## config.mk

```make
export PLATFORM = asap7
export DESIGN_NAME = mastermind_scorer
export DESIGN_NICKNAME = d
export VERILOG_FILES = /design/src/rtl/mastermind_scorer.sv
export SDC_FILE = /design/constraint.sdc
export NUM_CORES = 1
export LEC_CHECK = 0
export ABC_AREA = 1
export ABC_CLOCK_PERIOD_IN_PS = 990
export BUFFER_PORTS_ARGS = -buffer_cell BUFx2_ASAP7_75t_R
export CORE_MARGIN = 2.5
export CORE_UTILIZATION = 45
export CORNER = TC
export CTS_BUF_LIST = BUFx16f_ASAP7_75t_R
export DETAILED_ROUTE_END_ITERATION = 16
export GPL_ROUTABILITY_DRIVEN = 0
export PLACE_DENSITY = 0.73
export SLEW_MARGIN = 40
export SYNTH_ARGS = -nofsm -noshare
export SYNTH_HDL_FRONTEND = slang
export SYNTH_SLANG_ARGS = --single-unit
export TNS_END_PERCENT = 1
```

## constraint.sdc

```tcl
# times in ps, capacitances in fF
create_clock -name CLK -period 990 [get_ports CLK]
set_input_delay 49.5 -clock CLK [delete_from_list [all_inputs] [get_ports CLK]]
set_output_delay 49.5 -clock CLK [all_outputs]
set_load 10 [all_outputs]
```

## src/rtl/mastermind_scorer.sv

```systemverilog
// mastermind_scorer: scores one guess row against the secret code held in
// BOARD_RAM, then writes the hit / partial counts back as the row's hint
// cells. The work is serial: 3 cycles per pin, then one pass over the
// per-colour counters, then two RAM writes.
module mastermind_scorer #(
  parameter int MAX_PINS   = 16,
  parameter int MAX_COLORS = 16,
  parameter int COLOR_W    = 4,
  parameter int ADDR_W     = 12,
  parameter int DATA_W     = 8
) (
  input  logic              CLK,
  input  logic              RST,
  input  logic              start,
  input  logic [7:0]        pins_count,
  input  logic [ADDR_W-1:0] secret_base,
  input  logic [ADDR_W-1:0] guess_base,
  input  logic [ADDR_W-1:0] hint_base,
  output logic [ADDR_W-1:0] ram_raddr,
  input  logic [DATA_W-1:0] ram_q,
  output logic [ADDR_W-1:0] ram_waddr,
  output logic [DATA_W-1:0] ram_wdata,
  output logic              ram_wen,
  output logic              busy,
  output logic              done,
  output logic [7:0]        hits,
  output logic [7:0]        partials,
  output logic              win
);

  localparam logic [2:0] IDLE    = 3'd0;
  localparam logic [2:0] RD_SEC  = 3'd1;
  localparam logic [2:0] RD_GSS  = 3'd2;
  localparam logic [2:0] CMP     = 3'd3;
  localparam logic [2:0] SUM     = 3'd4;
  localparam logic [2:0] WR_HITS = 3'd5;
  localparam logic [2:0] WR_PART = 3'd6;
  localparam logic [2:0] DONE    = 3'd7;

  localparam logic [7:0]         PIN_LIM = 8'(MAX_PINS);
  localparam logic [COLOR_W-1:0] C_LAST  = COLOR_W'(MAX_COLORS - 1);

  logic [2:0]         state;
  logic [7:0]         n;
  logic [7:0]         i;
  logic [COLOR_W-1:0] c;
  logic [COLOR_W-1:0] s;
  logic [ADDR_W-1:0]  sec_b, gss_b, hint_b;
  logic [ADDR_W-1:0]  raddr_hold;
  // Unmatched-pin histograms; 5 bits cover a full row of one colour.
  logic [MAX_COLORS-1:0][4:0] sec_cnt;
  logic [MAX_COLORS-1:0][4:0] gss_cnt;

  logic [COLOR_W-1:0] g;
  logic [4:0]         cmin;

  assign g    = ram_q[COLOR_W-1:0];
  assign cmin = (sec_cnt[c] < gss_cnt[c]) ? sec_cnt[c] : gss_cnt[c];

  assign busy = (state != IDLE);
  assign done = (state == DONE);

  // RAM port drive: read address is live in the read states and otherwise
  // holds the last address issued; writes only in the two hint states.
  always_comb begin
    ram_raddr = raddr_hold;
    ram_waddr = '0;
    ram_wdata = '0;
    ram_wen   = 1'b0;
    case (state)
      RD_SEC:  ram_raddr = sec_b + ADDR_W'(i);
      RD_GSS:  ram_raddr = gss_b + ADDR_W'(i);
      WR_HITS: begin
        ram_wen   = 1'b1;
        ram_waddr = hint_b;
        ram_wdata = DATA_W'(hits);
      end
      WR_PART: begin
        ram_wen   = 1'b1;
        ram_waddr = hint_b + ADDR_W'(1);
        ram_wdata = DATA_W'(partials);
      end
      default: ;
    endcase
  end

  // Remember the last read address so it stays stable outside the read states.
  always_ff @(posedge CLK or posedge RST) begin
    if (RST) raddr_hold <= '0;
    else     raddr_hold <= ram_raddr;
  end

  // Control FSM plus all datapath registers.
  always_ff @(posedge CLK or posedge RST) begin
    if (RST) begin
      state    <= IDLE;
      n        <= '0;
      i        <= '0;
      c        <= '0;
      s        <= '0;
      sec_b    <= '0;
      gss_b    <= '0;
      hint_b   <= '0;
      sec_cnt  <= '0;
      gss_cnt  <= '0;
      hits     <= '0;
      partials <= '0;
      win      <= 1'b0;
    end else begin
      case (state)
        IDLE: if (start) begin
          n        <= (pins_count > PIN_LIM) ? PIN_LIM : pins_count;
          sec_b    <= secret_base;
          gss_b    <= guess_base;
          hint_b   <= hint_base;
          i        <= '0;
          c        <= '0;
          sec_cnt  <= '0;
          gss_cnt  <= '0;
          hits     <= '0;
          partials <= '0;
          win      <= 1'b0;
          state    <= (pins_count != 8'd0) ? RD_SEC : SUM;
        end
        RD_SEC: state <= RD_GSS;
        RD_GSS: begin
          s     <= ram_q[COLOR_W-1:0];
          state <= CMP;
        end
        CMP: begin
          if (s == g) hits <= hits + 8'd1;
          else begin
            sec_cnt[s] <= sec_cnt[s] + 5'd1;
            gss_cnt[g] <= gss_cnt[g] + 5'd1;
          end
          i     <= i + 8'd1;
          state <= (i == n - 8'd1) ? SUM : RD_SEC;
        end
        // Colour-only matches: per colour, the smaller unmatched count pairs up.
        SUM: begin
          partials <= partials + {3'b000, cmin};
          c        <= c + COLOR_W'(1);
          if (c == C_LAST) state <= WR_HITS;
        end
        WR_HITS: state <= WR_PART;
        WR_PART: begin
          win   <= (hits == n);
          state <= DONE;
        end
        DONE:    state <= IDLE;
        default: state <= IDLE;
      endcase
    end
  end

endmodule

```

==> impl_metrics.csv, run 1 <==
group,metric,value,unit
outcome,run_status,"finished, final reports clean",
synth,synth_top_cells_by_count,"INVx1_ASAP7_75t_R (304), DFFASRHQNx1_ASAP7_75t_R (249), NOR2x1_ASAP7_75t_R (206)",
routing,antenna_left,0,
grt,global_route.overflow_total,0,
grt,global_route_wire_length_before_repair,8.966,mm
routing,routed_wl,5.878,mm
synth,synth.distinct_cells,46,
pwr,powerDensity,6358,mW/mm²
routing,detail_route.iter0.violations,508,
critical_path,worstPathMaxFanout,19,
clock_tree,cts_max_path_buffers,3,
critical_path,critPathRequiredTime,941,ps
synth,syn-cell-area,241.2,µm²
pwr,post-layout-total-power,1.698,mW
layout,finalCoreUtilization,50.34,%
floorplan,fp-row-count,85,
sta,final_critical_path_share_of_the_clock_period,85.79,%
sta,timing_hold_violations_final,0,
sta,max_slew_margin,39.03,%
critical_path,crit_family,"simple AND/OR/NAND/NOR gates",
routing,number_of_vias_after_detailed_routing,18060,
sta,achievable_clock_frequency,1177,MHz
synth,yosys_register_bits,249,
placed_design,portBuffers,102,
run,max-cap-violations,0,
layout,layout.cells.non_filler,2299,
sta,grt_setup_unrepaired,"no",
pwr,worst_ir_drop_on_vdd,2.621,mV
critical_path,slowest_stage,"AND3x1_ASAP7_75t_R",
critical_path,cp_cell_sequence,"INVx1, AND3x1, BUFx3, AO21x1, FAx1, FAx1, INVx1, MAJx2, MAJx2, OR3x1, AO22x1, FAx1, AND3x1, AND2x2, XNOR2x2, AO21x1, BUFx2",
routing,detail_route.vias_per_cell,7.857,
synth,synth_top_area_share,39.14,%
placed_design,detailedPlacementHpwl,4.106,mm
critical_path,worstPathBufferInverterCount,4,
sta,report.final.setup_viol,0,
synth,synthMostInstantiatedCell,"INVx1_ASAP7_75t_R",
routing,detail_route.drc_violations,0,
sta,max_slew.worst_pin.slew,195.1,ps
floorplan,dieWidth,28.15,µm
synth,netlist_top_cells_area,"DFFASRHQNx1_ASAP7_75t_R (39%), AO22x1_ASAP7_75t_R (10%), NOR2x1_ASAP7_75t_R (7.5%), INVx1_ASAP7_75t_R (5.5%), AO21x1_ASAP7_75t_R (5.0%)",
sta,fin_worst_skew,7.711,ps
layout,num-fill-cells,2643,
floorplan,design.portCount,107,
critical_path,timing.critical_path.to_type,"primary output",
floorplan,fp.dieH,28.15,µm
critical_path,critical_path.startpoint_type,"flop",
layout,antenna_cells_inserted,0,
layout,drive_gt1_share,13.29,%
synth,syn_avg_cell_area,0.1332,µm²
sta,final.setup.tns,0,ps
grt,vias_in_the_first_global_route,16120,
synth,yosysWarnings,1,
clock_tree,cts_made_buffers,16,
floorplan,core-area,530.4,µm²
clock_tree,cts_tree,"built",
clock_tree,cts_resized,0,
synth,synth-main-ff-cell,"DFFASRHQNx1_ASAP7_75t_R",
floorplan,die-area,792.4,µm²
grt,grt_use_total,8.678,%
critical_path,crit_top_cell,"FAx1_ASAP7_75t_R",
clock_tree,ctsRootBufferMaster,"BUFx16f_ASAP7_75t_R",
clock_tree,htree_levels,1,
critical_path,crit_path_class,"reg -> out",
synth,netlist_instances,1810,
synth,synth_area_leader,"DFFASRHQNx1_ASAP7_75t_R",
floorplan,floorplan.initialDensity,45.47,%
pwr,p_leak,183.2,nW
grt,grt_start_max_net_pins,92,
critical_path,cp_data_arrival_time,800,ps
synth,synth_async_sr_flop_share,100.0,%
clock_tree,clk_pin_slew_worst_paths,16,ps
critical_path,critical-path-max-stage-delay,100,ps
sta,maxSlewViolCount,0,
layout,syn2layout_area_growth,10.72,%
synth,synth_sequential_area_ratio,39.14,%
sta,min_period,849.4,ps
clock_tree,numClockSinks,249,
routing,drt-pass1-iter-count,4,
layout,nets,2180,
routing,route.detailed.wl_per_inst,2.557,µm
clock_tree,clk_latency,73,ps
placed_design,place_inst,2245,
worst_hold_path,hold_path.class,"in -> async",
[metrics by stage]
stage          setup slack [ps]  hold WS (ps)  area [µm²]
3_5_place_dp              221.5         54.19       256.8
4_1_cts                   138.1         3.176       263.8
6_report                  140.6         7.827       267.0
5_1_grt                   115.6         5.950       267.0
3_3_place_gp              228.2         54.45       255.3
2_1_floorplan             253.9         55.77       252.0
[cell usage in the layout, fill, tap and decap left out, drive strengths merged, types with 5 or more instances in the layout]
cell type	n
AO22	187
OAI22	6
AND3	67
AOI21	70
OA21	20
BUF	161
FA	5
AOI211	9
XOR2	22
AND2	48
OR4	7
NOR2	210
NAND3	11
DFFASRHQN	249
OAI21	95
AO21	137
TIEHI	249
INV	321
AO221	20
NOR3	12
OR3	18
AND4	28
AO32	27
NAND2	130
[flip-flops by register name (all words and copies together), names as in the netlist]
signal	flops
gss_cnt	80
sec_cnt	80
gss_b	12
hint_b	12
raddr_hold	12
sec_b	12
hits	8
i	8
partials	8
n	5
c	4
s	4
state	3
win	1
[what timing repair did]
item | CTS | global route
hold endpoints to repair | 13 | 30
setup buffers | 0 | 0
hold buffers | 13 | 1
[layout make-up]
class | instances | area, µm² | area share, %
clock buffers | 17 | 5.453 | 2.042
clock inverters | 10 | 0.5249 | 0.1966
inverters | 311 | 13.84 | 5.182
multi-input cells | 1149 | 122.9 | 46.03
flip-flops and latches | 249 | 94.39 | 35.35
well taps | 170 | 4.957 | 1.857
tie cells | 249 | 10.89 | 4.079
repair buffers | 144 | 14.06 | 5.264
[metal layers]
metal	GRT usage (%)	wire length, µm	up-vias
M6	0	0	0
M4	2.046	711	151
M1	-	-	6470
M5	1.734	190	0
M7	0	0	-
M2	19.34	1935	10080
M3	18.78	3040	1362
[where the power goes]
group / internal [mW] / switching [mW]
registers: 0.367 / 0.0660
clock network: 0.120 / 0.107
logic: 0.343 / 0.694
[final timing paths]
kind	startpoint	endpoint	slack [ps]	depth (start not counted)
worst max-delay path	state[1]	ram_raddr[11]	141	17
worst min-delay path	RST	sec_cnt[23]	8	3
worst max register to register	state[1]	raddr_hold[11]	294	16
worst min register to register	raddr_hold[10]	raddr_hold[10]	54	1
max in group asynchronous	RST	gss_cnt[75]	766	6
min in group CLK	secret_base[10]	sec_b[10]	10	3
[worst register-to-register path: cells and delay by family, from the launching register on]
kind | cells | stage delay, ps
DFF | 1 | 83
adders and majority gates | 5 | 158
xor gates and xnor gates | 1 | 35
and+or+nand+nor | 4 | 207
AOI/OAI and AO/OA | 3 | 90
buffers and inverters | 3 | 117
[logic make-up (layout without fill, tap and decap cells)]
logic type               count (synthesis)  count (layout)  synth area share [%]
adder cells (fa/ha/maj)                  7               7                0.5320
AND/OR/NAND/NOR                        537             537                 20.66
buffers and inverters                  411             482                 9.878
AO/OA/AOI/OAI                          580             580                 28.11
XOR/XNOR                                25              25                 1.663
other                                    1             249               0.01814
flip-flops                             249             249                 39.14
Note: power is estimated with default switching activity, not from simulation.
==> run 2, diff against run 1 <==
--- a/config.mk
+++ b/config.mk
@@ -14,7 +14,7 @@
 export CTS_BUF_LIST = BUFx16f_ASAP7_75t_R
 export DETAILED_ROUTE_END_ITERATION = 16
 export GPL_ROUTABILITY_DRIVEN = 0
-export PLACE_DENSITY = 0.73
+export PLACE_DENSITY = 0.64
 export SLEW_MARGIN = 40
 export SYNTH_ARGS = -nofsm -noshare
 export SYNTH_HDL_FRONTEND = slang
==> impl_metrics.csv, run 2 (same netlist as run 1, synthesis figures left out) <==
group,metric,value,unit
outcome,run_status,"finished, final reports clean",
routing,antenna_left,0,
layout,ff_latch_area,94.39,µm²
placed_design,pre_cts_slack,230.2,ps
worst_hold_path,hold-path-cell-count,3,
pwr,p_leak,188.4,nW
clock_tree,cts_made_buffers,16,
layout,multi_input_gate_area_in_the_final_layout,122.9,µm²
critical_path,worstPathMaxFanout,24,
floorplan,fp.dieH,28.15,µm
sta,maxSlewViolCount,0,
grt,vias_in_the_first_global_route,15940,
pwr,post-layout-total-power,1.714,mW
sta,final_critical_path_share_of_the_clock_period,85.17,%
layout,num-fill-cells,2809,
grt,global_route.overflow_total,0,
grt,grt_use_total,8.792,%
layout,antenna_cells_inserted,0,
critical_path,cp_cell_sequence,"INVx1, AND3x1, BUFx3, OA21x2, AND2x2, FAx1, FAx1, INVx1, MAJx2, MAJx2, OR3x1, AO22x1, FAx1, AND3x1, AND2x2, XNOR2x2, AO21x1, BUFx2",
critical_path,crit_top_cell,"FAx1_ASAP7_75t_R",
clock_tree,clk_pin_slew_worst_paths,16,ps
pwr,worst_ir_drop_on_vdd,2.376,mV
run,max-cap-violations,0,
sta,min_period,843.2,ps
grt,grt_start_max_net_pins,95,
clock_tree,htree_levels,1,
routing,detail_route.vias_per_cell,7.776,
critical_path,reg2reg_from,"state[1]",
layout,finalCoreUtilization,50.93,%
floorplan,die-area,792.4,µm²
pwr,powerDensity,6344,mW/mm²
critical_path,cp_data_arrival_time,794,ps
grt,global_route_wire_length_before_repair,8.967,mm
critical_path,critical_path.startpoint,"state[1]",
sta,final.setup.tns,0,ps
placed_design,portBuffers,102,
floorplan,dieWidth,28.15,µm
clock_tree,numClockSinks,249,
routing,drt-pass1-iter-count,4,
clock_tree,ctsRootBufferMaster,"BUFx16f_ASAP7_75t_R",
floorplan,core-area,530.4,µm²
floorplan,floorplan.initialDensity,45.47,%
floorplan,design.portCount,107,
critical_path,r2r_setup_slack,303,ps
layout,nets,2196,
layout,drive_gt1_share,14.03,%
sta,grt_setup_unrepaired,"no",
layout,reg_top3,"gss_cnt: 80 flops, sec_cnt: 80 flops",
placed_design,dpl-instance-area,257.8,µm²
critical_path,crit_path_class,"reg -> out",
critical_path,critical_path.startpoint_type,"flop",
routing,number_of_vias_after_detailed_routing,18000,
clock_tree,clk_latency,73,ps
sta,report.final.setup_viol,0,
placed_design,detailedPlacementHpwl,4.292,mm
critical_path,critical-path-max-stage-delay,82,ps
layout,post-route-cell-area,270.1,µm²
floorplan,fp-row-count,85,
clock_tree,cts_max_path_buffers,3,
routing,detail_route.iter0.violations,422,
critical_path,endpoint,"ram_raddr[11]",
critical_path,timing.critical_path.to_type,"primary output",
sta,final.setup.worst_slack,146.8,ps
sta,fin_worst_skew,7.343,ps
layout,syn2layout_area_growth,12.01,%
worst_hold_path,hold_path.class,"in -> reg",
layout,mostFrequentLayoutCells,"INVx1_ASAP7_75t_R (304), DFFASRHQNx1_ASAP7_75t_R (249), TIEHIx1_ASAP7_75t_R (249)",
routing,detail_route.drc_violations,0,
sta,achievable_clock_frequency,1186,MHz
sta,timing_hold_violations_final,0,
layout,layout.cells.most_common,"INVx1_ASAP7_75t_R",
clock_tree,cts_tree,"built",
critical_path,critPathRequiredTime,941,ps
critical_path,worst_r2r_path_depth,17,
sta,max_slew_margin,44.96,%
worst_hold_path,hp-start,"secret_base[4]",
sta,max_slew.worst_pin.slew,176.1,ps
routing,route.detailed.wl_per_inst,2.606,µm
critical_path,critical_path.reg2reg.endpoint,"raddr_hold[11]",
routing,routed_wl,6.032,mm
critical_path,slowest_stage,"DFFASRHQNx1_ASAP7_75t_R",
-- run 2: timing repair --
action / 4_1_cts / 5_1_grt
resized for setup: 0 / 0
setup buffers: 0 / 0
endpoints found under the hold margin: 49 / 0
hold buffers: 16 / 0
-- run 2: final cells by class --
class / instances / area share, %
clock buffer: 16 / 1.900
clock inverter: 11 / 0.3886
inverter: 311 / 5.122
multi-input combinational: 1149 / 45.50
sequential: 249 / 34.94
tap: 170 / 1.835
tie: 249 / 4.032
timing repair buffer: 160 / 6.282
-- run 2: critical path, delay by kind of cell (launching register included) --
kind | cells | cell delay (ps)
flip-flops | 1 | 82
buffers and inverters | 4 | 147
AND/OR/NAND/NOR | 5 | 195
adder cells (fa/ha/maj) | 5 | 155
AO/OA/AOI/OAI | 3 | 95
XOR/XNOR | 1 | 35
-- run 2: worst min path at each step --
stage / to / slack (ps)
after floorplan: partials[4] / 56
after global placement: raddr_hold[10] / 54
after detailed placement: raddr_hold[4] / 55
after CTS: sec_b[0] / 0.008
after global routing: gss_b[8] / 1
final: sec_b[4] / 8
-- run 2: per-stage QoR --
stage | cells | hold WS (ps)
2_1_floorplan | 2058 | 55.77
3_3_place_gp | 2240 | 53.98
3_5_place_dp | 2252 | 54.77
4_1_cts | 2295 | 0.008146
5_1_grt | 2315 | 1.281
6_report | 2315 | 7.750
-- run 2: metal layers --
metal | GRT usage [%] | vias up | routed length (µm)
M1 | - | 6502 | -
M2 | 19.86 | 10240 | 2157
M3 | 19.18 | 1126 | 3134
M4 | 1.852 | 139 | 585
M5 | 1.494 | 0 | 154
M6 | 0 | 0 | 0
M7 | 0 | - | 0
-- run 2: power by group --
part           internal (mW)  switching (mW)  total (mW)
combinational          0.356           0.697        1.05
sequential             0.367          0.0655       0.432
clock                  0.116           0.112       0.229
total                  0.839           0.875        1.71
==> run 3, diff against run 2 <==
--- a/config.mk
+++ b/config.mk
@@ -8,12 +8,12 @@
 export ABC_AREA = 1
 export ABC_CLOCK_PERIOD_IN_PS = 990
 export BUFFER_PORTS_ARGS = -buffer_cell BUFx2_ASAP7_75t_R
+export CORE_ASPECT_RATIO = 0.9
 export CORE_MARGIN = 2.5
 export CORE_UTILIZATION = 45
 export CORNER = TC
 export CTS_BUF_LIST = BUFx16f_ASAP7_75t_R
 export DETAILED_ROUTE_END_ITERATION = 16
-export GPL_ROUTABILITY_DRIVEN = 0
 export PLACE_DENSITY = 0.64
 export SLEW_MARGIN = 40
 export SYNTH_ARGS = -nofsm -noshare
==> impl_metrics.csv, run 3 (same netlist as run 1, synthesis figures left out) <==
group,metric,value,unit
routing,detail_route.iter0.violations,481,
sta,timing_hold_violations_final,0,
routing,drt-pass1-iter-count,4,
pwr,p_leak,187.7,nW
critical_path,worstPathMaxFanout,23,
floorplan,dieWidth,29.40,µm
clock_tree,numClockSinks,249,
layout,syn2layout_area_growth,11.62,%
sta,max_slew.worst_pin.slew,193.2,ps
grt,global_route.overflow_total,0,
placed_design,place.gp.congestion,0.5721,
layout,post-route-cell-area,269.2,µm²
sta,max_slew_margin,39.63,%
clock_tree,cts_resized,0,
clock_tree,cts-hold-fix-buffers,14,
outcome,run_status,"finished, final reports clean",
critical_path,cp_data_arrival_time,779,ps
sta,final.setup.tns,0,ps
grt,global_route_wire_length_before_repair,9.002,mm
clock_tree,cts_tree,"built",
floorplan,die-area,792.7,µm²
grt,vias_in_the_first_global_route,15850,
placed_design,detailedPlacementHpwl,4.167,mm
sta,maxSlewViolCount,0,
critical_path,worst_r2r_path_depth,16,
clock_tree,clk_latency,73,ps
grt,grt_start_max_net_pins,104,
clock_tree,cts_made_buffers,16,
pwr,powerDensity,6361,mW/mm²
critical_path,critical_path.reg2reg.endpoint,"partials[6]",
grt,grt_use_total,8.752,%
sta,min_period,828.9,ps
floorplan,fp-row-count,80,
pwr,worst_ir_drop_on_vdd,2.395,mV
clock_tree,clk_pin_slew_worst_paths,16,ps
sta,final_critical_path_share_of_the_clock_period,83.73,%
routing,dr_wl_m4,646,µm
routing,antenna_left,0,
sta,fin_worst_skew,7.077,ps
floorplan,core-area,526.0,µm²
clock_tree,htree_levels,1,
layout,mostFrequentLayoutCells,"INVx1_ASAP7_75t_R (304), DFFASRHQNx1_ASAP7_75t_R (249), TIEHIx1_ASAP7_75t_R (249)",
sta,report.final.setup_viol,0,
routing,route.detailed.wl_per_inst,2.596,µm
critical_path,critical_path.startpoint_type,"flop",
critical_path,reg2reg_from,"c[3]",
routing,routed_wl,5.966,mm
layout,antenna_cells_inserted,0,
placed_design,dpl-instance-area,255.9,µm²
layout,finalCoreUtilization,51.17,%
routing,detail_route.vias_per_cell,7.895,
routing,detail_route.drc_violations,0,
pwr,post-layout-total-power,1.712,mW
clock_tree,cts_max_path_buffers,3,
routing,number_of_vias_after_detailed_routing,18140,
clock_tree,ctsRootBufferMaster,"BUFx16f_ASAP7_75t_R",
critical_path,critPathRequiredTime,941,ps
layout,reg_top3,"gss_cnt: 80 flops, sec_cnt: 80 flops",
layout,layout.cells.most_common,"INVx1_ASAP7_75t_R",
floorplan,design.portCount,107,
sta,worst_hold_slack_after_final_layout,3.004,ps
floorplan,fp.dieH,26.96,µm
routing,m3_length,2.836,mm
critical_path,r2r_setup_slack,293,ps
critical_path,timing.critical_path.to_type,"primary output",
layout,num-fill-cells,2785,
layout,nets,2189,
clock_tree,post-cts-setup-buffer-count,0,
worst_hold_path,hold_path.class,"in -> async",
routing,wirelength_m2,2.276,mm
run,max-cap-violations,0,
sta,achievable_clock_frequency,1206,MHz
critical_path,crit_path_class,"reg -> out",
placed_design,portBuffers,102,
sta,grt_setup_unrepaired,"no",
floorplan,floorplan.initialDensity,45.85,%
layout,drive_gt1_share,13.75,%
run 3: where the power goes:
part / internal (mW) / total, mW / switching, mW
Combinational: 0.352 / 1.05 / 0.694
Sequential: 0.367 / 0.433 / 0.0660
Clock: 0.122 / 0.234 / 0.112
run 3: through the flow:
stage          worst slack [ps]  instances
6_report                  161.1       2298
5_1_grt                   132.7       2298
4_1_cts                   153.6       2273
3_5_place_dp              237.7       2232
3_3_place_gp              246.6       2228
2_1_floorplan             253.9       2058
run 3: how the worst max path moves through the flow:
stage	start	cells past startpoint	to	slack, ps
6_report	state[1]	19	ram_raddr[11]	161
5_1_grt	state[1]	19	ram_raddr[11]	133
4_1_cts	state[1]	19	ram_raddr[11]	154
3_5_place_dp	state[1]	19	ram_raddr[11]	238
3_3_place_gp	state[1]	19	ram_raddr[11]	247
2_1_floorplan	RST	1	c[0]	254
run 3: metal layers:
| metal | up-vias | track usage (%) | share of wire, % |
|---|---|---|---|
| M7 | - | 0 | 0 |
| M2 | 10270 | 21.49 | 38 |
| M6 | 0 | 0 | 0 |
| M5 | 2 | 1.885 | 3.5 |
| M1 | 6488 | - | - |
| M4 | 150 | 1.920 | 11 |
| M3 | 1236 | 17.32 | 48 |
run 3: final cells by class:
class	count	area [µm²]	share of cell area, %
Clock inverter	10	0.6853	0.2546
Clock buffer	17	5.453	2.026
Tap cell	160	4.666	1.733
Sequential cell	249	94.39	35.06
Timing Repair Buffer	153	16.36	6.077
Tie cell	249	10.89	4.046
Inverter	311	13.84	5.140
Multi-Input combinational cell	1149	122.9	45.66
run 3: critical path: stages (launching register included):
cell and delay, ps:
DFFASRHQNx1_ASAP7_75t_R 80, INVx1_ASAP7_75t_R 24, AND3x1_ASAP7_75t_R 52, BUFx3_ASAP7_75t_R 58, NAND2x1_ASAP7_75t_R 21, OA21x2_ASAP7_75t_R 27, AND2x2_ASAP7_75t_R 25, FAx1_ASAP7_75t_R 23
FAx1_ASAP7_75t_R 31, INVx1_ASAP7_75t_R 24, MAJx2_ASAP7_75t_R 32, MAJx2_ASAP7_75t_R 28, OR3x1_ASAP7_75t_R 32, AO22x1_ASAP7_75t_R 32, FAx1_ASAP7_75t_R 42, AND3x1_ASAP7_75t_R 47
AND2x2_ASAP7_75t_R 28, XNOR2x2_ASAP7_75t_R 35, AO21x1_ASAP7_75t_R 24, BUFx2_ASAP7_75t_R 38
